This run uses the IHP SG13G2 PDK with a modified .lib file. The gates' delay, capacitance and power values were changed, so the results differ from those of the original IHP SG13G2. The other PDK files (.lef, .gds, wire RC) are unchanged.

--- config.mk ---
export PLATFORM = ihp-sg13g2
export DESIGN_NAME = fb_scanout_flat
export DESIGN_NICKNAME = d
export VERILOG_FILES = /design/src/rtl/fb_scanout_if.sv /design/src/rtl/fb_scanout.sv /design/src/flat_wrapper.sv
export SDC_FILE = /design/constraint.sdc
export NUM_CORES = 1
export LEC_CHECK = 0
export ABC_AREA = 1
export CORE_MARGIN = 20
export CORE_UTILIZATION = 30
export DETAILED_ROUTE_END_ITERATION = 10
export DONT_BUFFER_PORTS = 1
export LIB_FILES = /design/modified/sg13g2_stdcell_typ_1p20V_25C.lib
export PLACE_DENSITY_LB_ADDON = 0.12
export REMOVE_ABC_BUFFERS = 1
export SLEW_MARGIN = 20
export SYNTH_ARGS = -nofsm -noshare
export SYNTH_HDL_FRONTEND = slang
export SYNTH_SLANG_ARGS = --single-unit
--- constraint.sdc ---
create_clock -name clk -period 0.94 [get_ports clk]
set_clock_uncertainty 0.2 [all_clocks]
set_input_delay 0.188 -clock clk [delete_from_list [all_inputs] [get_ports clk]]
set_output_delay 0.188 -clock clk [all_outputs]
set_load 0.01 [all_outputs]
--- src/rtl/fb_scanout_if.sv ---
// Framebuffer read port between the scanout engine and the framebuffer BRAM.
// The scanout side drives address/enable; the memory returns the colour index.
interface fb_scanout_if #(
  parameter int ADDRW = 19
);
  logic [ADDRW-1:0] fb_addr;
  logic             fb_en;
  logic [3:0]       fb_data;

  modport master (
    output fb_addr,
    output fb_en,
    input  fb_data
  );

  modport slave (
    input  fb_addr,
    input  fb_en,
    output fb_data
  );
endinterface

--- src/rtl/fb_scanout.sv ---
// Raster-order framebuffer scanout with 16-entry palette to RGB444.
// Optional double-buffer select/handshake when FB_SWAP_EN is defined.
module fb_scanout #(
  parameter int         CORDW    = 10,
  parameter int         H_RES    = 800,
  parameter int         V_RES    = 480,
  parameter int         HALF_RES = 1,
  parameter int         ADDRW    = 19,
  parameter int         RD_LAT   = 1,
  parameter logic [11:0] BG_COLOR = 12'h000
) (
  input  logic             clk,
  input  logic             rst,
  input  logic [CORDW-1:0] sx,
  input  logic [CORDW-1:0] sy,
  input  logic             de,
  input  logic             hsync_in,
  input  logic             vsync_in,
  fb_scanout_if.master     fb,
  input  logic             pal_we,
  input  logic [3:0]       pal_addr,
  input  logic [11:0]      pal_data,
  input  logic             swap_req,
  output logic             swap_ack,
  output logic             fb_sel,
  output logic [11:0]      rgb,
  output logic             de_out,
  output logic             hsync_out,
  output logic             vsync_out
);

  localparam int DEPTH = (HALF_RES != 0) ? H_RES * V_RES / 2
                                         : H_RES * V_RES;
  localparam int NST = RD_LAT + 1;
  localparam logic [ADDRW:0]   DEPTH_W = (ADDRW+1)'(DEPTH);
  localparam logic [CORDW-1:0] V_END   = CORDW'(V_RES);

  // One spare bit lets the counter park at DEPTH without wrapping.
  logic [ADDRW:0] cnt;
  logic           phase;
  logic           synced;
  logic           act;
  logic           in_rng;
  logic [NST-1:0] de_d;
  logic [NST-1:0] hs_d;
  logic [NST-1:0] vs_d;
  logic [NST-1:0] oor_d;
  logic [11:0]    pal [16];

  // After a reset nothing is fetched until a vertical blank realigns cnt.
  assign act    = de && synced;
  assign in_rng = cnt < DEPTH_W;

  always_ff @(posedge clk) begin
    if (rst) begin
      cnt        <= '0;
      phase      <= 1'b0;
      synced     <= 1'b0;
      fb.fb_en   <= 1'b0;
      fb.fb_addr <= '0;
    end else if (act) begin
      fb.fb_en   <= in_rng;
      fb.fb_addr <= cnt[ADDRW-1:0];
      phase      <= ~phase;
      if (in_rng && ((HALF_RES == 0) || phase))
        cnt <= cnt + 1'b1;
    end else begin
      fb.fb_en <= 1'b0;
      phase    <= 1'b0;
      if (!de && (sy >= V_END)) begin
        cnt    <= '0;
        synced <= 1'b1;
      end
    end
  end

  always_ff @(posedge clk) begin
    if (rst) begin
      de_d  <= '0;
      hs_d  <= '0;
      vs_d  <= '0;
      oor_d <= '0;
    end else begin
      de_d  <= {de_d[NST-2:0], act};
      hs_d  <= {hs_d[NST-2:0], hsync_in};
      vs_d  <= {vs_d[NST-2:0], vsync_in};
      oor_d <= {oor_d[NST-2:0], act && !in_rng};
    end
  end

  always_ff @(posedge clk) begin
    if (rst) begin
      rgb       <= BG_COLOR;
      de_out    <= 1'b0;
      hsync_out <= 1'b0;
      vsync_out <= 1'b0;
    end else begin
      de_out    <= de_d[NST-1];
      hsync_out <= hs_d[NST-1];
      vsync_out <= vs_d[NST-1];
      rgb       <= (de_d[NST-1] && !oor_d[NST-1]) ? pal[fb.fb_data]
                                                  : BG_COLOR;
    end
  end

  always_ff @(posedge clk) begin
    if (rst) begin
      for (int i = 0; i < 16; i++)
        pal[i] <= {3{4'(i)}};
    end else if (pal_we) begin
      pal[pal_addr] <= pal_data;
    end
  end

`ifdef FB_SWAP_EN
  logic pend;
  logic sel_q;
  logic ack_q;
  logic at_pt;
  logic at_pt_q;
  logic take;

  assign at_pt = (sy == V_END) && (sx == '0);
  assign take  = at_pt && !at_pt_q && (pend || swap_req);

  always_ff @(posedge clk) begin
    if (rst) begin
      pend    <= 1'b0;
      sel_q   <= 1'b0;
      ack_q   <= 1'b0;
      at_pt_q <= 1'b0;
    end else begin
      at_pt_q <= at_pt;
      ack_q   <= take;
      pend    <= take ? 1'b0 : (pend || swap_req);
      if (take)
        sel_q <= ~sel_q;
    end
  end

  assign swap_ack = ack_q;
  assign fb_sel   = sel_q;
`else
  logic swap_unused;

  assign swap_unused = ^{swap_req, sx};
  assign swap_ack    = 1'b0;
  assign fb_sel      = 1'b0;
`endif

endmodule

--- src/flat_wrapper.sv ---
// flat-port wrapper written by rule: the top's interface ports become plain ports
module fb_scanout_flat 
#(
  parameter int         CORDW    = 10,
  parameter int         H_RES    = 800,
  parameter int         V_RES    = 480,
  parameter int         HALF_RES = 1,
  parameter int         ADDRW    = 19,
  parameter int         RD_LAT   = 1,
  parameter logic [11:0] BG_COLOR = 12'h000
)
  (clk, rst, sx, sy, de, hsync_in, vsync_in, pal_we, pal_addr, pal_data, swap_req, swap_ack, fb_sel, rgb, de_out, hsync_out, vsync_out, fb_fb_addr, fb_fb_en, fb_fb_data);
  fb_scanout_if #(.ADDRW(ADDRW)) fb_i ();
  input  logic clk;
  input  logic rst;
  input  logic [CORDW-1:0] sx;
  input  logic [CORDW-1:0] sy;
  input  logic de;
  input  logic hsync_in;
  input  logic vsync_in;
  input  logic pal_we;
  input  logic [3:0] pal_addr;
  input  logic [11:0] pal_data;
  input  logic swap_req;
  output logic swap_ack;
  output logic fb_sel;
  output logic [11:0] rgb;
  output logic de_out;
  output logic hsync_out;
  output logic vsync_out;
  output wire logic [$bits(fb_i.fb_addr)-1:0] fb_fb_addr;
  output wire logic [$bits(fb_i.fb_en)-1:0] fb_fb_en;
  input wire logic [$bits(fb_i.fb_data)-1:0] fb_fb_data;
  assign fb_fb_addr = fb_i.fb_addr;
  assign fb_fb_en = fb_i.fb_en;
  assign fb_i.fb_data = fb_fb_data;
  fb_scanout #(.CORDW(CORDW), .H_RES(H_RES), .V_RES(V_RES), .HALF_RES(HALF_RES), .ADDRW(ADDRW), .RD_LAT(RD_LAT), .BG_COLOR(BG_COLOR)) u_core (.clk(clk), .rst(rst), .sx(sx), .sy(sy), .de(de), .hsync_in(hsync_in), .vsync_in(vsync_in), .fb(fb_i), .pal_we(pal_we), .pal_addr(pal_addr), .pal_data(pal_data), .swap_req(swap_req), .swap_ack(swap_ack), .fb_sel(fb_sel), .rgb(rgb), .de_out(de_out), .hsync_out(hsync_out), .vsync_out(vsync_out));
endmodule
--- ihp-sg13g2_excerpts/config.mk ---
# Some lines of ihp-sg13g2/config.mk
# A value set with ?= is a default, which the design's own settings replace.
export DONT_USE_CELLS += \
sg13g2_lgcp_1 \
sg13g2_sighold \
sg13g2_slgcp_1 \
sg13g2_dfrbp_2
export IO_PLACER_V ?= Metal2
export IO_PLACER_H ?= Metal3
export MIN_ROUTING_LAYER    ?= Metal2
export MAX_ROUTING_LAYER    ?= Metal5
--- ihp-sg13g2_excerpts/tech.lef ---
# Some lines of ihp-sg13g2/lef/sg13g2_tech.lef
LAYER Metal1
  TYPE ROUTING ;
  DIRECTION HORIZONTAL ;
  PITCH 0.42 ;
  WIDTH 0.16 ;
END Metal1
LAYER Metal2
  TYPE ROUTING ;
  DIRECTION VERTICAL ;
  PITCH 0.48 ;
  WIDTH 0.20 ;
END Metal2
LAYER Metal3
  TYPE ROUTING ;
  DIRECTION HORIZONTAL ;
  PITCH 0.42 ;
  WIDTH 0.20 ;
END Metal3
LAYER Metal4
  TYPE ROUTING ;
  DIRECTION VERTICAL ;
  PITCH 0.48 ;
  WIDTH 0.20 ;
END Metal4
LAYER Metal5
  TYPE ROUTING ;
  DIRECTION HORIZONTAL ;
  PITCH 0.42 ;
  WIDTH 0.20 ;
END Metal5
# Some lines of ihp-sg13g2/lef/sg13g2_stdcell.lef
SITE CoreSite
  CLASS CORE ;
  SIZE 0.48 BY 3.78 ;
END CoreSite
--- ihp-sg13g2_excerpts/setRC.tcl ---
# Some lines of ihp-sg13g2/setRC.tcl
# Resistance in kohm and capacitance in pF, per um of wire. Final timing uses extracted values instead.
set_layer_rc -layer Metal2 -resistance 2.53519E-03 -capacitance 1.69121E-04
set_layer_rc -layer Metal3 -resistance 1.54329E-03 -capacitance 1.82832E-04
set_layer_rc -layer Metal4 -resistance 6.31424E-04 -capacitance 1.66454E-04
set_layer_rc -layer Metal5 -resistance 6.84051E-04 -capacitance 8.57431E-05
set_wire_rc -signal -resistance 2.07259E-03 -capacitance 1.73072E-04
set_wire_rc -clock -resistance 2.48603E-03 -capacitance 1.44812E-04
--- ihp-sg13g2_excerpts/modified/cells.lib ---
/* Modified .lib (not the original IHP SG13G2 values) */
/* An excerpt, not the whole library; the values are the modified ones that the flow read. It holds,
   for a selection of cell families, the type with the most instances after synthesis of the first
   run. It also covers part of the worst setup path after layout of the first run. Delay tables are
   given for some arcs of that path, cut to the rows and columns near its slews and loads. The other
   tables are samples, cut to their first index points. Other cells, attributes and tables are
   omitted. */
/* /design/modified/sg13g2_stdcell_typ_1p20V_25C.lib (modified) */
library (sg13g2_stdcell_typ_1p20V_25C) {
  delay_model : table_lookup;
  capacitive_load_unit (1,pf);
  leakage_power_unit : "1pW";
  time_unit : "1ns";
  voltage_unit : "1V";
  nom_voltage : 1.2;
  power_lut_template (POWER_7x7ds1) {
    variable_1 : input_transition_time;
    variable_2 : total_output_net_capacitance;
  }
  lu_table_template (TIMING_DELAY_7x7ds1) {
    variable_1 : input_net_transition;
    variable_2 : total_output_net_capacitance;
  }
  power_lut_template (passive_POWER_7x1ds1) {
    variable_1 : input_transition_time;
  }
  cell (sg13g2_a21oi_1) {
    area : 9.072;
    cell_leakage_power : 52.6594;
    pin (Y) {
      direction : "output";
      function : "!((A1*A2)+B1)";
      timing () {
        related_pin : "A1";
        timing_sense : negative_unate;
        timing_type : combinational;
        cell_rise (TIMING_DELAY_7x7ds1) {
          index_1 ("0.0186, 0.0966, 0.174");
          index_2 ("0.001, 0.0234");
          values ( \
            "0.0290843, 0.110796", \
            "0.0450416, 0.13092", \
            "0.0537767, 0.14784" \
          );
        }
      }
      internal_power () {
        related_pin : "B1";
        rise_power (POWER_7x7ds1) {
          index_1 ("0.0186, 0.0966");
          index_2 ("0.001, 0.0234, 0.039");
          values ( \
            "0.00233707, 0.00280336, 0.00276035", \
            "0.00227512, 0.00254401, 0.00259406" \
          );
        }
      }
    }
    pin (A1) {
      direction : "input";
      capacitance : 0.00325503;
    }
    pin (A2) {
      direction : "input";
      capacitance : 0.00329345;
    }
    pin (B1) {
      direction : "input";
      capacitance : 0.00310855;
    }
  }
  cell (sg13g2_and3_1) {
    area : 12.7008;
    cell_leakage_power : 58.6648;
    pin (X) {
      direction : "output";
      function : "(A*B*C)";
      timing () {
        related_pin : "A";
        timing_sense : positive_unate;
        timing_type : combinational;
        cell_rise (TIMING_DELAY_7x7ds1) {
          index_1 ("0.0186, 0.0966, 0.174");
          index_2 ("0.001, 0.0234");
          values ( \
            "0.0881024, 0.162198", \
            "0.119266, 0.193862", \
            "0.141952, 0.218052" \
          );
        }
      }
    }
    pin (A) {
      direction : "input";
      capacitance : 0.00319501;
    }
    pin (B) {
      direction : "input";
      capacitance : 0.00316816;
    }
    pin (C) {
      direction : "input";
      capacitance : 0.00317832;
    }
  }
  cell (sg13g2_buf_1) {
    area : 7.2576;
    cell_leakage_power : 69.4997;
    pin (X) {
      direction : "output";
      function : "A";
      timing () {
        related_pin : "A";
        timing_sense : positive_unate;
        timing_type : combinational;
        cell_rise (TIMING_DELAY_7x7ds1) {
          index_1 ("0.0186, 0.0966");
          index_2 ("0.001, 0.0234");
          values ( \
            "0.0328026, 0.0761079", \
            "0.054763, 0.0984905" \
          );
        }
      }
    }
    pin (A) {
      direction : "input";
      capacitance : 0.00215022;
    }
  }
  cell (sg13g2_dfrbpq_1) {
    area : 48.9888;
    cell_leakage_power : 209.312;
    pin (Q) {
      direction : "output";
      function : "IQ";
    }
    pin (CLK) {
      direction : "input";
      capacitance : 0.0034898;
      internal_power () {
        rise_power (passive_POWER_7x1ds1) {
          index_1 ("0.0186, 0.0966, 0.174");
          values ( \
            "0.0131457, 0.012686, 0.0127174" \
          );
        }
      }
    }
    pin (D) {
      direction : "input";
      capacitance : 0.00178872;
    }
    pin (RESET_B) {
      direction : "input";
      capacitance : 0.00640919;
    }
    ff (IQ,IQN) {
      clear : "RESET_B'";
      clocked_on : "CLK";
      next_state : "D";
    }
  }
  cell (sg13g2_dfrbpq_2) {
    area : 50.8032;
    pin (Q) {
      direction : "output";
      function : "IQ";
      timing () {
        related_pin : "CLK";
        timing_sense : non_unate;
        timing_type : rising_edge;
        cell_rise (TIMING_DELAY_7x7ds1) {
          index_1 ("0.0186, 0.0966");
          index_2 ("0.001, 0.0468");
          values ( \
            "0.132308, 0.189004", \
            "0.161972, 0.21866" \
          );
        }
      }
    }
    pin (CLK) {
      direction : "input";
      capacitance : 0.00350162;
    }
    pin (D) {
      direction : "input";
      capacitance : 0.00179333;
    }
    pin (RESET_B) {
      direction : "input";
      capacitance : 0.00646471;
    }
    ff (IQ,IQN) {
      clear : "RESET_B'";
      clocked_on : "CLK";
      next_state : "D";
    }
  }
  cell (sg13g2_inv_1) {
    area : 5.4432;
    cell_leakage_power : 44.7323;
    pin (Y) {
      direction : "output";
      function : "!(A)";
    }
    pin (A) {
      direction : "input";
      capacitance : 0.00375636;
    }
  }
  cell (sg13g2_inv_2) {
    area : 7.2576;
    pin (Y) {
      direction : "output";
      function : "!(A)";
      timing () {
        related_pin : "A";
        timing_sense : negative_unate;
        timing_type : combinational;
        cell_fall (TIMING_DELAY_7x7ds1) {
          index_1 ("0.0186, 0.0966");
          index_2 ("0.001, 0.0468, 0.078");
          values ( \
            "0.0188601, 0.0781169, 0.11571", \
            "0.0372977, 0.127801, 0.168994" \
          );
        }
      }
    }
    pin (A) {
      direction : "input";
      capacitance : 0.00743409;
    }
  }
  cell (sg13g2_mux2_1) {
    area : 18.144;
    cell_leakage_power : 120.706;
    pin (X) {
      direction : "output";
      function : "(!S*A0)+(S*A1)";
      timing () {
        related_pin : "A0";
        timing_sense : positive_unate;
        timing_type : combinational;
        cell_rise (TIMING_DELAY_7x7ds1) {
          index_1 ("0.0186, 0.0966, 0.174");
          index_2 ("0.001, 0.0234");
          values ( \
            "0.0839835, 0.159055", \
            "0.121735, 0.19716", \
            "0.147425, 0.2238" \
          );
        }
      }
    }
    pin (A0) {
      direction : "input";
      capacitance : 0.00244688;
    }
    pin (A1) {
      direction : "input";
      capacitance : 0.00253846;
    }
    pin (S) {
      direction : "input";
      capacitance : 0.00444427;
    }
  }
  cell (sg13g2_nand2_1) {
    area : 7.2576;
    cell_leakage_power : 50.3723;
    pin (Y) {
      direction : "output";
      function : "!(A*B)";
      timing () {
        related_pin : "A";
        timing_sense : negative_unate;
        timing_type : combinational;
        cell_fall (TIMING_DELAY_7x7ds1) {
          index_1 ("0.0186, 0.0966, 0.174");
          index_2 ("0.001, 0.0234, 0.039");
          values ( \
            "0.021406, 0.0881408, 0.133397", \
            "0.0375812, 0.117575, 0.163426", \
            "0.0466986, 0.142851, 0.191835" \
          );
        }
      }
    }
    pin (A) {
      direction : "input";
      capacitance : 0.0032611;
    }
    pin (B) {
      direction : "input";
      capacitance : 0.00336528;
    }
  }
  cell (sg13g2_nor2_1) {
    area : 7.2576;
    cell_leakage_power : 58.0465;
    pin (Y) {
      direction : "output";
      function : "!(A+B)";
    }
    pin (A) {
      direction : "input";
      capacitance : 0.00279743;
    }
    pin (B) {
      direction : "input";
      capacitance : 0.00268554;
    }
  }
  cell (sg13g2_nor2_2) {
    area : 10.8864;
    pin (Y) {
      direction : "output";
      function : "!(A+B)";
      timing () {
        related_pin : "A";
        timing_sense : negative_unate;
        timing_type : combinational;
        cell_rise (TIMING_DELAY_7x7ds1) {
          index_1 ("0.0186, 0.0966");
          index_2 ("0.001, 0.0234");
          values ( \
            "0.0346672, 0.0934586", \
            "0.0552007, 0.12047" \
          );
        }
      }
    }
    pin (A) {
      direction : "input";
      capacitance : 0.00533905;
    }
    pin (B) {
      direction : "input";
      capacitance : 0.00515597;
    }
  }
  cell (sg13g2_o21ai_1) {
    area : 9.072;
    cell_leakage_power : 58.2544;
    pin (Y) {
      direction : "output";
      function : "!((A1+A2)*B1)";
      timing () {
        related_pin : "A2";
        timing_sense : negative_unate;
        timing_type : combinational;
        cell_rise (TIMING_DELAY_7x7ds1) {
          index_1 ("0.0186, 0.0966");
          index_2 ("0.001, 0.0234, 0.039");
          values ( \
            "0.0368448, 0.136309, 0.203954", \
            "0.0553754, 0.158755, 0.226621" \
          );
        }
      }
      internal_power () {
        related_pin : "B1";
        rise_power (POWER_7x7ds1) {
          index_1 ("0.0186, 0.0966");
          index_2 ("0.001, 0.0234, 0.039");
          values ( \
            "0.00236481, 0.00308194, 0.00307129", \
            "0.00215065, 0.00275236, 0.00280677" \
          );
        }
      }
    }
    pin (A1) {
      direction : "input";
      capacitance : 0.00367499;
    }
    pin (A2) {
      direction : "input";
      capacitance : 0.00364125;
    }
    pin (B1) {
      direction : "input";
      capacitance : 0.0034985;
    }
  }
  cell (sg13g2_tiehi) {
    area : 7.2576;
    cell_leakage_power : 32.517;
    pin (L_HI) {
      direction : "output";
      function : "1";
    }
  }
}
# results with the modified .lib
# [After elaboration in Yosys (flattened, before gate mapping)]
# Memories as Yosys holds them, arrays and structs flattened. A register that Yosys moved wholly into a read port is not among the register bits.
# Cells that the tools add are included.
[op_classes] addsub=1 magnitude_cmp=2 eq_ne=1 mux=11 bitwise=3 n_reduce_logical=14
[ops] op="2-to-1 mux 20 bit" n=3
[ops] op="adder 20 x 1 -> 20 bit (second input constant)" n=1
[ops] op="< comparator 20 x 18 -> 1 bit (second input constant)" n=1
[ops] op="2-to-1 mux 12 bit" n=1
[ops] op="OR reduction 12 bit" n=1
[ops] op=">= comparator 10 x 9 -> 1 bit (second input constant)" n=1
[ops] op="2-to-1 mux 1 bit" n=6
[ops] op="logical AND 1 bit" n=5
[ops] op="2-to-1 mux 4 bit" n=1
[ops] op="AND reduction 2 bit" n=2
[ops] op="OR reduction 2 bit" n=2
[ops] op="zero test 1 bit" n=3
[ops] op="NOT 1 bit" n=3
[ops] op="inequality test 2 bit (second input constant)" n=1
[ops] op="nonzero test 2 bit" n=1
[word_totals] register_bits=53 mem_bits_rw=192 output_inout_bits=37 wordCells=45 memories=1
[mem_list] name="u_core.pal" words=16 word_bits=12 rd=1 rd_ports_with_merged_regs=1 wr=16 line_no="fb_scanout.sv:48" source="logic [11:0] pal [16];"

# [Logic depth before layout (Yosys ltp)]
# Gate-level depths: netlist of the first run.
[logic_depth] word_depth=5 depth_mapped=11 ltp_nobuf=9

# [Worst setup path after synthesis of the first run]
# No wires, ideal clock.
[synth_timing] kind="input to register" startpoint="in rst" endpoint="mem u_core.pal[9][9]" setup_ns=0.095 arrival_ns=0.767 slack_ns=-0.122 path_stages=10 n_path_buf=2 cell_sequence="buf_16 inv_8 nand2_2 nor3_2 nand2_2 inv_8 nor2_2 buf_8 nand2_2 o21ai_1"
[synth_lines] item="start: declaration" line_no="flat_wrapper.sv:15" source="input logic rst;"
[synth_lines] item="end: declaration" line_no="fb_scanout.sv:48"

# [Worst setup path after layout of the first run]
[layout_timing] startpoint="reg u_core.cnt[10]" endpoint="reg u_core.cnt[11]"
[layout_via] elab_chain_len=4
[layout_rtl] item="start: declaration" line_no="fb_scanout.sv:39" source="logic [ADDRW:0] cnt;"
[layout_rtl] item="start signal: assignment" line_no="fb_scanout.sv:66" source="cnt <= cnt + 1'b1;"
[layout_rtl] item="< comparator 20 x 18 -> 1 bit" line_no="fb_scanout.sv:52" source="assign in_rng = cnt < DEPTH_W;"
[layout_rtl] item="logical AND 1 bit" line_no="fb_scanout.sv:65" source="if (in_rng && ((HALF_RES == 0) || phase))"
[layout_rtl] item="inequality test 2 bit (no line)"
[layout_rtl] item="AND reduction 2 bit (no line)"
# Parallel ways exist; a longest one is shown, timed or not. The select of a mux whose other input is x is not followed.
# A chain may end at the register's enable or synchronous reset.

# [Cells and area after synthesis of the first run, for the excerpt's cell types]
[synth_cells_by_type] cell="dfrbpq_1" n=257 total_area_um2=12590.1
[synth_cells_by_type] cell="o21ai_1" n=221 total_area_um2=2004.9
[synth_cells_by_type] cell="inv_1" n=153 total_area_um2=832.8
[synth_cells_by_type] cell="nand2_1" n=145 total_area_um2=1052.4
[synth_cells_by_type] cell="a21oi_1" n=118 total_area_um2=1070.5
[synth_cells_by_type] cell="buf_1" n=59 total_area_um2=428.2
[synth_cells_by_type] cell="nor2_1" n=29 total_area_um2=210.5
[synth_cells_by_type] cell="nor2_2" n=11 total_area_um2=119.8
[synth_cells_by_type] cell="mux2_1" n=6 total_area_um2=108.9
[synth_cells_by_type] cell="inv_2" n=4 total_area_um2=29.0
[synth_cells_by_type] cell="and3_1" n=3 total_area_um2=38.1
[synth_cells_by_type] cell="tiehi" n=1 total_area_um2=7.3
[synth_cells_by_type] cell="types not in the excerpt (21)" n=288 total_area_um2=3235.0
[synth_cells_by_type] cell="all cells" n=1295 total_area_um2=21727.3

# [Worst setup path after layout of the first run, arc by arc]
# With extracted wires. A load is pins plus wire; the timer also models wire resistance, so a delay can differ from the table's value at that load.
[layout_path_start] kind="register to register" launch_clk_at_ns=0.1882
[layout_path_arcs] cell="dfrbpq_2" pins="CLK -> Q" edge_in_out="rise -> rise" wire_delay_in_ns=0.0000 in_slew_ns=0.0168 output_load_pF=0.0167 cell_delay_ns=0.1510
[layout_path_arcs] cell="inv_2" pins="A -> Y" edge_in_out="rise -> fall" wire_delay_in_ns=0.0002 in_slew_ns=0.0370 output_load_pF=0.0090 cell_delay_ns=0.0348
[layout_path_arcs] cell="nor2_2" pins="A -> Y" edge_in_out="fall -> rise" wire_delay_in_ns=0.0000 in_slew_ns=0.0242 output_load_pF=0.0088 cell_delay_ns=0.0568
[layout_path_arcs] cell="buf_1" pins="A -> X" edge_in_out="rise -> rise" wire_delay_in_ns=0.0001 in_slew_ns=0.0476 output_load_pF=0.0056 cell_delay_ns=0.0499
[layout_path_arcs] cell="buf_1" pins="A -> X" edge_in_out="rise -> rise" wire_delay_in_ns=0.0001 in_slew_ns=0.0218 output_load_pF=0.0044 cell_delay_ns=0.0402
[layout_path_arcs] cell="buf_1" pins="A -> X" edge_in_out="rise -> rise" wire_delay_in_ns=0.0000 in_slew_ns=0.0181 output_load_pF=0.0034 cell_delay_ns=0.0373
[layout_path_arcs] cell="buf_1" pins="A -> X" edge_in_out="rise -> rise" wire_delay_in_ns=0.0000 in_slew_ns=0.0156 output_load_pF=0.0050 cell_delay_ns=0.0396
[layout_path_arcs] cell="buf_1" pins="A -> X" edge_in_out="rise -> rise" wire_delay_in_ns=0.0000 in_slew_ns=0.0194 output_load_pF=0.0068 cell_delay_ns=0.0442
[layout_path_arcs] cell="buf_1" pins="A -> X" edge_in_out="rise -> rise" wire_delay_in_ns=0.0001 in_slew_ns=0.0240 output_load_pF=0.0036 cell_delay_ns=0.0394
[layout_path_arcs] cell="buf_1" pins="A -> X" edge_in_out="rise -> rise" wire_delay_in_ns=0.0000 in_slew_ns=0.0163 output_load_pF=0.0038 cell_delay_ns=0.0375
[layout_path_arcs] cell="buf_1" pins="A -> X" edge_in_out="rise -> rise" wire_delay_in_ns=0.0000 in_slew_ns=0.0165 output_load_pF=0.0043 cell_delay_ns=0.0386
[layout_path_arcs] cell="nand2_1" pins="A -> Y" edge_in_out="rise -> fall" wire_delay_in_ns=0.0000 in_slew_ns=0.0178 output_load_pF=0.0044 cell_delay_ns=0.0314
[layout_path_arcs] cell="o21ai_1" pins="A2 -> Y" edge_in_out="fall -> rise" wire_delay_in_ns=0.0000 in_slew_ns=0.0255 output_load_pF=0.0053 cell_delay_ns=0.0574
[layout_path_arcs] cell="nor3_1" pins="B -> Y" edge_in_out="rise -> fall" wire_delay_in_ns=0.0000 in_slew_ns=0.0544 output_load_pF=0.0021 cell_delay_ns=0.0380
[layout_path_end] arrival_ns=0.8854 required_ns=0.8289 slack_ns=-0.0565

# results with the modified .lib
==> results by group, run 1 <==
Clocking
  • Insertion delay to the later sink of the worst-skew pair: 190 ps
  • CTS Buf Count: 42
  • H-tree depth: 3
  • CTS tree: built
  • CTS Sinks: 257
  • Root Driver: buf_8
  • Max Root-Sink Buffers: 3
  • Clock slew at reported path FFs: 20 ps

Hold path
  • Hold Path Class: in2reg

Logic synthesis
  • Avg Cell Area, Syn: 16.78 um2
  • Synth warn: 1
  • Seq cells post-synth: 257
  • Mapped Area: 21730 um2
  • Seq/Total Area, Yosys: 57.95%
  • Cell variety after synth: 33
  • Synth Instances: 1295
  • Dominant synthesized flop cell: dfrbpq_1

Global route
  • First-pass GRT wire length: 77040 um
  • Number of global-route vias before repair: 10320
  • GRT overflow: 0
  • Largest net degree at the start of global routing: 117
  • GRT Total Usage: 7.175%
  • Antenna violations before repair: 0

Detailed routing
  • Pre-antenna DRT Iters: 4
  • Antenna Nets Post-Route: 0
  • Per-cell routed wire length: 29.08 um
  • Vias per cell: 5.392
  • Number of remaining DRC errors: 0
  • 1st-iter DRT viols: 417
  • Detailed Route WL: 53220 um
  • Via total after detailed routing: 9868

Power
  • Pwr Density: 1056 nW/um2
  • Worst-case vdd ir drop: 14.81 mV
  • Pleak: 1562 nW

Timing
  • Rel. slew slack: 86.58%
  • Final worst path period share: 106.0%
  • Max Fclk: 1.004 GHz
  • Fin Hold WS: -105.3 ps
  • Max-fanout violation count: 1
  • RSZ-0062 raised after global routing: yes
  • Post-Route Setup TNS: -375.7 ps
  • Final setup fails: 17
  • Slew Limit Fails: 0
  • Hold Vio Cnt, Final: 106
  • Worst slew pin tran: 336.6 ps
  • Final worst setup slack: -56.46 ps
  • Period minus WS final: 996.5 ps

Floorplanning
  • I/O pins: 84
  • DIE HEIGHT: 309.1 um
  • Core Rows: 70
  • Die Wd: 309.1 um
  • DIE AREA: 95570 um2
  • Core area: 71120 um2
  • Tapcells: 0
  • Initial Util: 30.55%

Status
  • Failing checks: negative hold slack, max-fanout violations, negative setup slack
  • Status: complete, but fails checks

Finish
  • ANT cells: 0
  • Most frequent cells in the layout: tiehi (257), dfrbpq_1 (248), o21ai_1 (221)
  • Fin nets: 1870
  • Fin area: 29080 um2
  • Synth-to-Final Area Change: 33.81%
  • Commonest non-fill, non-tap cell in the layout: tiehi
  • Share of cells above drive strength 1: 18.69%

Setup path
  • Critical path type: reg2reg
  • Critical path peak fanout: 3
  • Type of origin of the critical path: flip-flop
  • Critical Path End Type: flip-flop
  • WP data required: 830 ps
  • Critical path arrival: 890 ps

Placed design
  • GP Congestion: 0.4912
  • DP Area: 25670 um2
  • Port Buffers: 0
  • Post-DP HPWL: 38330 um

Run
  • Max-Cap Viols: 0
[final timing paths]
path,end,cells past startpoint,start,slack [ps]
min,u_core.rgb[7]$_SDFF_PP0_,2,fb_fb_data[3],-110
min reg2reg,u_core.pal[12][4]$_SDFFCE_PN0P_,2,u_core.pal[12][4]$_SDFFCE_PN0P_,10
max,u_core.cnt[11]$_SDFFE_PP0P_,13,u_core.cnt[10]$_SDFFE_PP0P_,-60
max reg2reg,u_core.cnt[11]$_SDFFE_PP0P_,13,u_core.cnt[10]$_SDFFE_PP0P_,-60
[report_power, final]
group          total, W  internal [W]  switching (W)
sequential       0.0173        0.0172      0.0000687
clock            0.0118       0.00801        0.00378
combinational   0.00160      0.000709       0.000893
total            0.0307        0.0260        0.00474
[synth_stat cells, types with 7 or more instances]
| cell type | count | area share [%] |
|---|---|---|
| buf_1 | 59 | 2.0 |
| o21ai_1 | 221 | 9.2 |
| nand2_1 | 145 | 4.8 |
| inv_4 | 8 | 0.40 |
| inv_1 | 153 | 3.8 |
| a21oi_1 | 118 | 4.9 |
| nand3_1 | 41 | 1.7 |
| nor2_1 | 29 | 0.97 |
| a22oi_1 | 99 | 4.9 |
| buf_4 | 16 | 1.1 |
| dfrbpq_1 | 257 | 58 |
| nor2b_1 | 19 | 0.79 |
| inv_8 | 7 | 0.58 |
| nand2_2 | 35 | 1.8 |
| nand2b_1 | 25 | 1.0 |
| nor2_2 | 11 | 0.55 |
[registers in the layout, indices dropped and copies added (netlist names)]
register / cells
u_core.pal: 192
u_core.cnt: 20
u_core.fb.fb_addr: 19
u_core.rgb: 12
u_core.de_d: 2
u_core.hs_d: 2
u_core.oor_d: 2
u_core.vs_d: 2
u_core.de_out: 1
u_core.fb.fb_en: 1
u_core.hsync_out: 1
u_core.phase: 1
u_core.synced: 1
u_core.vsync_out: 1
[what timing repair did]
item | CTS | global route
pin swaps | 18 | 44
setup buffers | 12 | 22
endpoints found under the setup margin | 32 | 65
resized for setup | 37 | 75
hold buffers | 22 | 5
endpoints found under the hold margin | 62 | 26
[critical path, stage by stage, from the launching register on]
cell and delay (ps):
dfrbpq_2 150, inv_2 30, nor2_2 60, buf_1 50, buf_1 40, buf_1 40, buf_1 40, buf_1 40
buf_1 40, buf_1 40, buf_1 40, nand2_1 30, o21ai_1 60, nor3_1 40
[cell type report]
cell class	count	area, um2
multi-input cells	776	7330
repair buffers	315	4055
tie cells	259	1880
clock buffers	51	2087
flip-flops and latches	257	12610
fillers	4455	42050
inverters	172	1121
[routing by layer]
layer / global-route usage, % / routed length [um] / vias up / part of all wire [%]
Metal4: 0 / 886 / 2 / 1.7
Metal3: 12.19 / 24700 / 107 / 46
Metal2: 16.94 / 27640 / 4399 / 52
Metal5: 0 / 0 / - / 0
Metal1: - / - / 5360 / -
[per-stage QoR]
step	cells	hold slack [ps]	power [W]	utilization, %	setup slack (ps)
4_1_cts	1809	-145.7	0.03073	39.90	-41.52
3_3_place_gp	1726	-7.296	0.01879	36.09	-288.5
6_report	1830	-105.3	0.03071	40.89	-56.46
2_1_floorplan	1464	-17.52	0.01806	-	-572.8
3_5_place_dp	1726	-2.168	0.01878	36.09	-306.5
5_1_grt	1830	-93.49	0.03146	40.89	-114.8
[cells by family after synthesis]
logic type,Yosys count,synth area share [%]
other,2,0.06681
muxes,6,0.5010
AOI/OAI and AO/OA,445,19.56
buffers and inverters,260,9.102
and+or+nand+nor,325,12.83
DFF,257,57.95
Note: power is estimated with default switching activity, not from simulation.
==> run 2: changes to the inputs <==
==> constraint.sdc (replaced) <==
create_clock -name clk -period 1.1 [get_ports clk]
set_clock_uncertainty 0.2 [all_clocks]
set_input_delay 0.22 -clock clk [delete_from_list [all_inputs] [get_ports clk]]
set_output_delay 0.22 -clock clk [all_outputs]
set_load 0.01 [all_outputs]
# results with the modified .lib
==> run 2 against run 1 <==
  * The run ends with negative hold slack unresolved
  * Routed wire length decreased by 2.0%
  * Clock-buffer cell count stayed put
  * Maximum frequency fell by 3.2%
  * Die area stayed put
  * Total power shrank 15%
  * Critical path type unchanged
  * Hold slack better by 72 ps
  * Combinational power is 25% lower
  * Cell area decreased by 5.1%
  * Sequential power fell by 14%
  * Via count is 2.2% lower
  * Critical path depth shrank 3
==> results by group, run 2 (synthesis gave the netlist of run 1 again) <==
Detailed routing
  • Pre-antenna DRT Iters: 4
  • Per-cell routed wire length: 29.67 um
  • Detailed Route WL: 52180 um
  • Vias per cell: 5.486
  • Antenna Nets Post-Route: 0
  • Number of remaining DRC errors: 0
  • Via total after detailed routing: 9649
  • 1st-iter DRT viols: 306

Hold path
  • Hold Path Origin: rst
  • Hold Path Class: in2reg
  • WHS Endpoint: u_core.pal[11][2]$_SDFFCE_PN0P_
  • Hold Path Depth: 3

Setup path
  • R2R Path End: u_core.cnt[16]$_SDFFE_PP0P_
  • FF-to-FF setup slack: 70 ps
  • Critical Path End Type: flip-flop
  • Critical path arrival: 920 ps
  • R2R cell count: 10
  • Critical path peak fanout: 6
  • WP data required: 990 ps
  • Critical path type: reg2reg
  • Type of origin of the critical path: flip-flop
  • RR Startpoint: u_core.cnt[18]$_SDFFE_PP0P_

Finish
  • Synth-to-Final Area Change: 27.01%
  • Max reg flops: 192
  • ANT cells: 0
  • Commonest non-fill, non-tap cell in the layout: tiehi
  • Most frequent cells in the layout: tiehi (257), dfrbpq_1 (251), o21ai_1 (221)
  • Fin nets: 1799
  • Largest register by flop count: u_core.pal
  • Top flop regs: u_core.pal: 192 flops, u_core.cnt: 20 flops, u_core.fb.fb_addr: 19 flops
  • Share of cells above drive strength 1: 15.63%
  • # fillers: 4521
  • Final Util: 38.81%

Timing
  • Final worst path period share: 93.58%
  • Slew Limit Fails: 0
  • Rel. slew slack: 88.03%
  • Period minus WS final: 1029 ps
  • Fin Hold WS: -33.09 ps
  • Hold Vio Cnt, Final: 6
  • RSZ-0062 raised after global routing: yes
  • Max-fanout violation count: 0
  • Worst slew pin tran: 300.1 ps
  • Final setup fails: 0
  • Final worst setup slack: 70.65 ps
  • Post-Route Setup TNS: 0 ps
  • Max Fclk: 0.9715 GHz

Floorplanning
  • I/O pins: 84
  • Core area: 71120 um2
  • Tapcells: 0
  • Initial Util: 30.55%
  • Die Wd: 309.1 um
  • Core Rows: 70
  • DIE AREA: 95570 um2
  • DIE HEIGHT: 309.1 um

Clocking
  • Max Root-Sink Buffers: 3
  • CTS Buf Count: 42
  • Insertion delay to the later sink of the worst-skew pair: 190 ps
  • H-tree depth: 3
  • Root Driver: buf_8
  • CTS Sinks: 257
  • CTS tree: built
  • Clock slew at reported path FFs: 20 ps

Placed design
  • Port Buffers: 0
  • Post-DP HPWL: 37380 um
  • GP Congestion: 0.4945
  • Post-Place Worst Slack: -157.6 ps

Global route
  • GRT Total Usage: 7.153%
  • Antenna violations before repair: 0
  • First-pass GRT wire length: 76710 um
  • Number of global-route vias before repair: 10300
  • GRT overflow: 0
  • Largest net degree at the start of global routing: 117

Status
  • Failing checks: negative hold slack
  • Status: complete, but fails checks

Power
  • Worst-case vdd ir drop: 13.32 mV
  • Internal: 0.02204 W
  • Switch Pwr: 0.004027 W
  • Pwr Density: 944.6 nW/um2
  • Switching Fraction: 15.44%
  • Combinational share of power: 4.6%
  • Total power: 0.02607 W
  • Clock Power Share: 38.7%
  • Pleak: 1593 nW
  • Reg power frac: 56.8%

Run
  • Max-Cap Viols: 0
[run 2: changes by cell type in the layout (fill, tap and decap cells not counted), moves of 10 or more]
cell / previous run / this run
buf_1: 129 / 105
buf_16: 51 / 41
buf_8: 55 / 41
dlygate4sd3_1: 26 / 10
[run 2: power groups by stage]
stage / clock (W) / combinational, W / sequential [W]
6_report: 0.0101 / 0.00120 / 0.0148
5_1_grt: 0.0105 / 0.00134 / 0.0148
4_1_cts: 0.0102 / 0.00119 / 0.0148
3_5_place_dp: 0 / 0.00113 / 0.0149
3_3_place_gp: 0 / 0.00113 / 0.0149
2_1_floorplan: 0 / 0.000582 / 0.0149
[run 2: per-stage QoR]
step           cells  instance area [um2]
6_report        1759                27600
5_1_grt         1759                27600
4_1_cts         1748                27420
3_5_place_dp    1683                25130
3_3_place_gp    1683                25130
2_1_floorplan   1464                22690
[run 2: metal layers]
metal | up-vias | wire length, um | track usage [%] | share of wire [%]
Metal3 | 83 | 23790 | 12.15 | 46
Metal4 | 0 | 687 | 0 | 1.3
Metal5 | - | 0 | 0 | 0
Metal2 | 4361 | 27710 | 16.90 | 53
Metal1 | 5205 | - | - | -
[run 2: worst max-delay path by stage]
stage	start	endpoint	slack, ps	cells after the start
floorplan	de	u_core.cnt[8]$_SDFFE_PP0P_	-440	7
global placement	fb_fb_data[2]	u_core.rgb[3]$_SDFF_PP0_	-160	10
detailed placement	fb_fb_data[2]	u_core.rgb[3]$_SDFF_PP0_	-160	10
CTS	u_core.cnt[11]$_SDFFE_PP0P_	u_core.cnt[11]$_SDFFE_PP0P_	0.1	10
global route	u_core.cnt[18]$_SDFFE_PP0P_	u_core.cnt[8]$_SDFFE_PP0P_	-3	10
finish	u_core.cnt[18]$_SDFFE_PP0P_	u_core.cnt[16]$_SDFFE_PP0P_	70	10
[run 2: layout make-up]
| type | count | area [um2] | share of cell area (%) |
|---|---|---|---|
| Sequential cell | 257 | 12600 | 45.65 |
| Multi-Input combinational cell | 776 | 7212 | 26.13 |
| Timing Repair Buffer | 244 | 2740 | 9.926 |
| Clock buffer | 51 | 2087 | 7.560 |
| Tie cell | 259 | 1880 | 6.810 |
| Inverter | 172 | 1081 | 3.918 |
[run 2: worst max-delay path: stages (launching register included)]
cell and delay, ps:
dfrbpq_1 150, nor2_2 50, o21ai_1 30, inv_1 40, nand2_2 50, a21oi_2 110
buf_1 70, nand4_1 60, buf_2 70, nand2_1 20, nor2b_1 70
[run 2: repair_timing]
item / 4_1_cts / 5_1_grt
resized for setup: 0 / 30
setup buffers: 2 / 9
hold endpoints to repair: 30 / 0
pin swaps: 1 / 7
hold buffers: 12 / 0
endpoints found under the setup margin: 1 / 27
==> run 3: changes to the inputs <==
--- a/config.mk
+++ b/config.mk
@@ -12,6 +12,7 @@
 export DONT_BUFFER_PORTS = 1
 export LIB_FILES = /design/modified/sg13g2_stdcell_typ_1p20V_25C.lib
 export PLACE_DENSITY_LB_ADDON = 0.12
+export RECOVER_POWER = 50
 export REMOVE_ABC_BUFFERS = 1
 export SLEW_MARGIN = 20
 export SYNTH_ARGS = -nofsm -noshare
# results with the modified .lib
==> run 3 against run 2 <==
  * The run still ends with negative hold slack unresolved
  * Sequential power about the same
  * Core utilization is 0.27 points lower
  * Setup slack improved by 3.2 ps
  * Hold slack better by 10 ps
  * Combinational power about the same
  * Cell count did not move
  * Clock-buffer cell count unchanged
  * Register-to-register slack hardly changed
  * Critical path depth is the same
  * Flip-flop and latch count is the same
  * Clock power barely moved
==> results by group, run 3 (synthesis gave the netlist of run 1 again) <==
Status
  • Status: complete, but fails checks
  • Failing checks: negative hold slack

Floorplanning
  • Core Rows: 70
  • DIE AREA: 95570 um2
  • I/O pins: 84
  • Die Wd: 309.1 um
  • Core area: 71120 um2
  • Tapcells: 0
  • DIE HEIGHT: 309.1 um
  • Initial Util: 30.55%

Setup path
  • Critical Path End Type: flip-flop
  • R2R cell count: 10
  • WP data required: 990 ps
  • FF-to-FF setup slack: 70 ps
  • R2R Path End: u_core.cnt[16]$_SDFFE_PP0P_
  • Type of origin of the critical path: flip-flop
  • Critical path type: reg2reg
  • RR Startpoint: u_core.cnt[18]$_SDFFE_PP0P_
  • Critical path arrival: 920 ps
  • Critical path peak fanout: 6

Finish
  • Top flop regs: u_core.pal: 192 flops, u_core.cnt: 20 flops, u_core.fb.fb_addr: 19 flops
  • Commonest non-fill, non-tap cell in the layout: tiehi
  • Synth-to-Final Area Change: 26.12%
  • Fin nets: 1799
  • Final Util: 38.54%
  • ANT cells: 0
  • Max reg flops: 192
  • Most frequent cells in the layout: tiehi (257), dfrbpq_1 (251), o21ai_1 (221)
  • Share of cells above drive strength 1: 13.87%
  • Non-filler cells, final: 1759
  • Fin area: 27410 um2
  • Largest register by flop count: u_core.pal

Global route
  • Antenna violations before repair: 0
  • GRT overflow: 0
  • First-pass GRT wire length: 76710 um
  • Number of global-route vias before repair: 10300
  • Largest net degree at the start of global routing: 117
  • GRT Total Usage: 7.153%

Detailed routing
  • Per-cell routed wire length: 29.68 um
  • Number of remaining DRC errors: 0
  • Detailed Route WL: 52220 um
  • Antenna Nets Post-Route: 0
  • 1st-iter DRT viols: 311
  • Metal3 wire len: 23970 um
  • Vias per cell: 5.512
  • Metal4 routed WL: 487 um
  • Wire length on Metal2: 27750 um
  • Pre-antenna DRT Iters: 4
  • Via total after detailed routing: 9695

Hold path
  • Hold Path Origin: fb_fb_data[1]
  • WHS Endpoint: u_core.rgb[7]$_SDFF_PP0_
  • Hold Path Class: in2reg
  • Hold Path Depth: 2

Timing
  • Max-fanout violation count: 0
  • Max Fclk: 0.9746 GHz
  • Hold Vio Cnt, Final: 4
  • Post-Route Setup TNS: 0 ps
  • RSZ-0062 raised after global routing: yes
  • Worst slew pin tran: 290.0 ps
  • Rel. slew slack: 88.43%
  • Slew Limit Fails: 0
  • Final setup fails: 0
  • Period minus WS final: 1026 ps
  • Fin Hold WS: -23.06 ps
  • Final worst path period share: 93.28%

Clocking
  • Root Driver: buf_8
  • CTS tree: built
  • CTS Buf Count: 42
  • Max Root-Sink Buffers: 3
  • CTS Sinks: 257
  • Clock slew at reported path FFs: 20 ps
  • Insertion delay to the later sink of the worst-skew pair: 190 ps
  • H-tree depth: 3

Placed design
  • GP Congestion: 0.4945
  • Post-DP HPWL: 37380 um
  • Inst Count DP: 1683
  • DP Area: 25130 um2
  • Port Buffers: 0

Power
  • Pleak: 1596 nW
  • Worst-case vdd ir drop: 13.28 mV
  • Pwr Density: 949.9 nW/um2

Run
  • Max-Cap Viols: 0
-- run 3: cell types whose count changed in the layout (fill, tap and decap cells not counted), moves of 3 or more --
cell,before,now
nor3_2,7,4
buf_8,41,36
nor3_1,4,7
buf_2,64,58
buf_1,105,118
nand2_2,45,34
nand2_1,135,146
-- run 3: worst max path at each step --
stage | start | endpoint | slack (ps) | cells past startpoint
floorplan | de | u_core.cnt[8]$_SDFFE_PP0P_ | -440 | 7
global placement | fb_fb_data[2] | u_core.rgb[3]$_SDFF_PP0_ | -160 | 10
detailed placement | fb_fb_data[2] | u_core.rgb[3]$_SDFF_PP0_ | -160 | 10
CTS | u_core.cnt[11]$_SDFFE_PP0P_ | u_core.cnt[11]$_SDFFE_PP0P_ | 0.1 | 10
global route | u_core.cnt[18]$_SDFFE_PP0P_ | u_core.cnt[8]$_SDFFE_PP0P_ | -3 | 10
finish | u_core.cnt[18]$_SDFFE_PP0P_ | u_core.cnt[16]$_SDFFE_PP0P_ | 70 | 10
-- run 3: worst max-delay path, cell delays in order (launching register included) --
cell      delay (ps)
dfrbpq_1         150
nor2_2            50
o21ai_1           30
inv_1             40
nand2_2           50
a21oi_2          110
buf_1             70
nand4_1           60
buf_2             70
nand2_1           20
nor2b_1           70
-- run 3: area by class of cell --
type                            instances  area (um2)
Inverter                              172        1069
Multi-Input combinational cell        776        7140
Sequential cell                       257       12600
Tie cell                              259        1880
Clock buffer                           51        2087
Fill cell                            4543       43720
Timing Repair Buffer                  244        2633
-- run 3: stage by stage --
step	total power [W]	worst slack, ps
floorplan	0.01543	-444.8
global placement	0.01600	-159.1
detailed placement	0.01600	-157.6
CTS	0.02619	0.09925
global route	0.02666	-2.525
finish	0.02604	73.90
-- run 3: routing by layer --
metal | track usage, % | vias up | share of wire (%)
Metal1 | - | 5207 | -
Metal2 | 16.90 | 4419 | 53
Metal3 | 12.15 | 69 | 46
Metal4 | 0 | 0 | 0.93
Metal5 | 0 | - | 0
-- run 3: repair_timing --
item,4_1_cts,5_1_grt
hold buffers,12,0
setup buffers,2,9
pin swaps,1,7
gates resized for setup,0,30
setup endpoints to repair,1,27
endpoints found under the hold margin,30,0
-- run 3: where the power goes --
| group | internal [W] | total [W] | switching [W] |
|---|---|---|---|
| Clock | 0.00685 | 0.0101 | 0.00322 |
| Sequential | 0.0147 | 0.0148 | 0.0000588 |
| Combinational | 0.000433 | 0.00117 | 0.000736 |
| Total | 0.0220 | 0.0260 | 0.00402 |
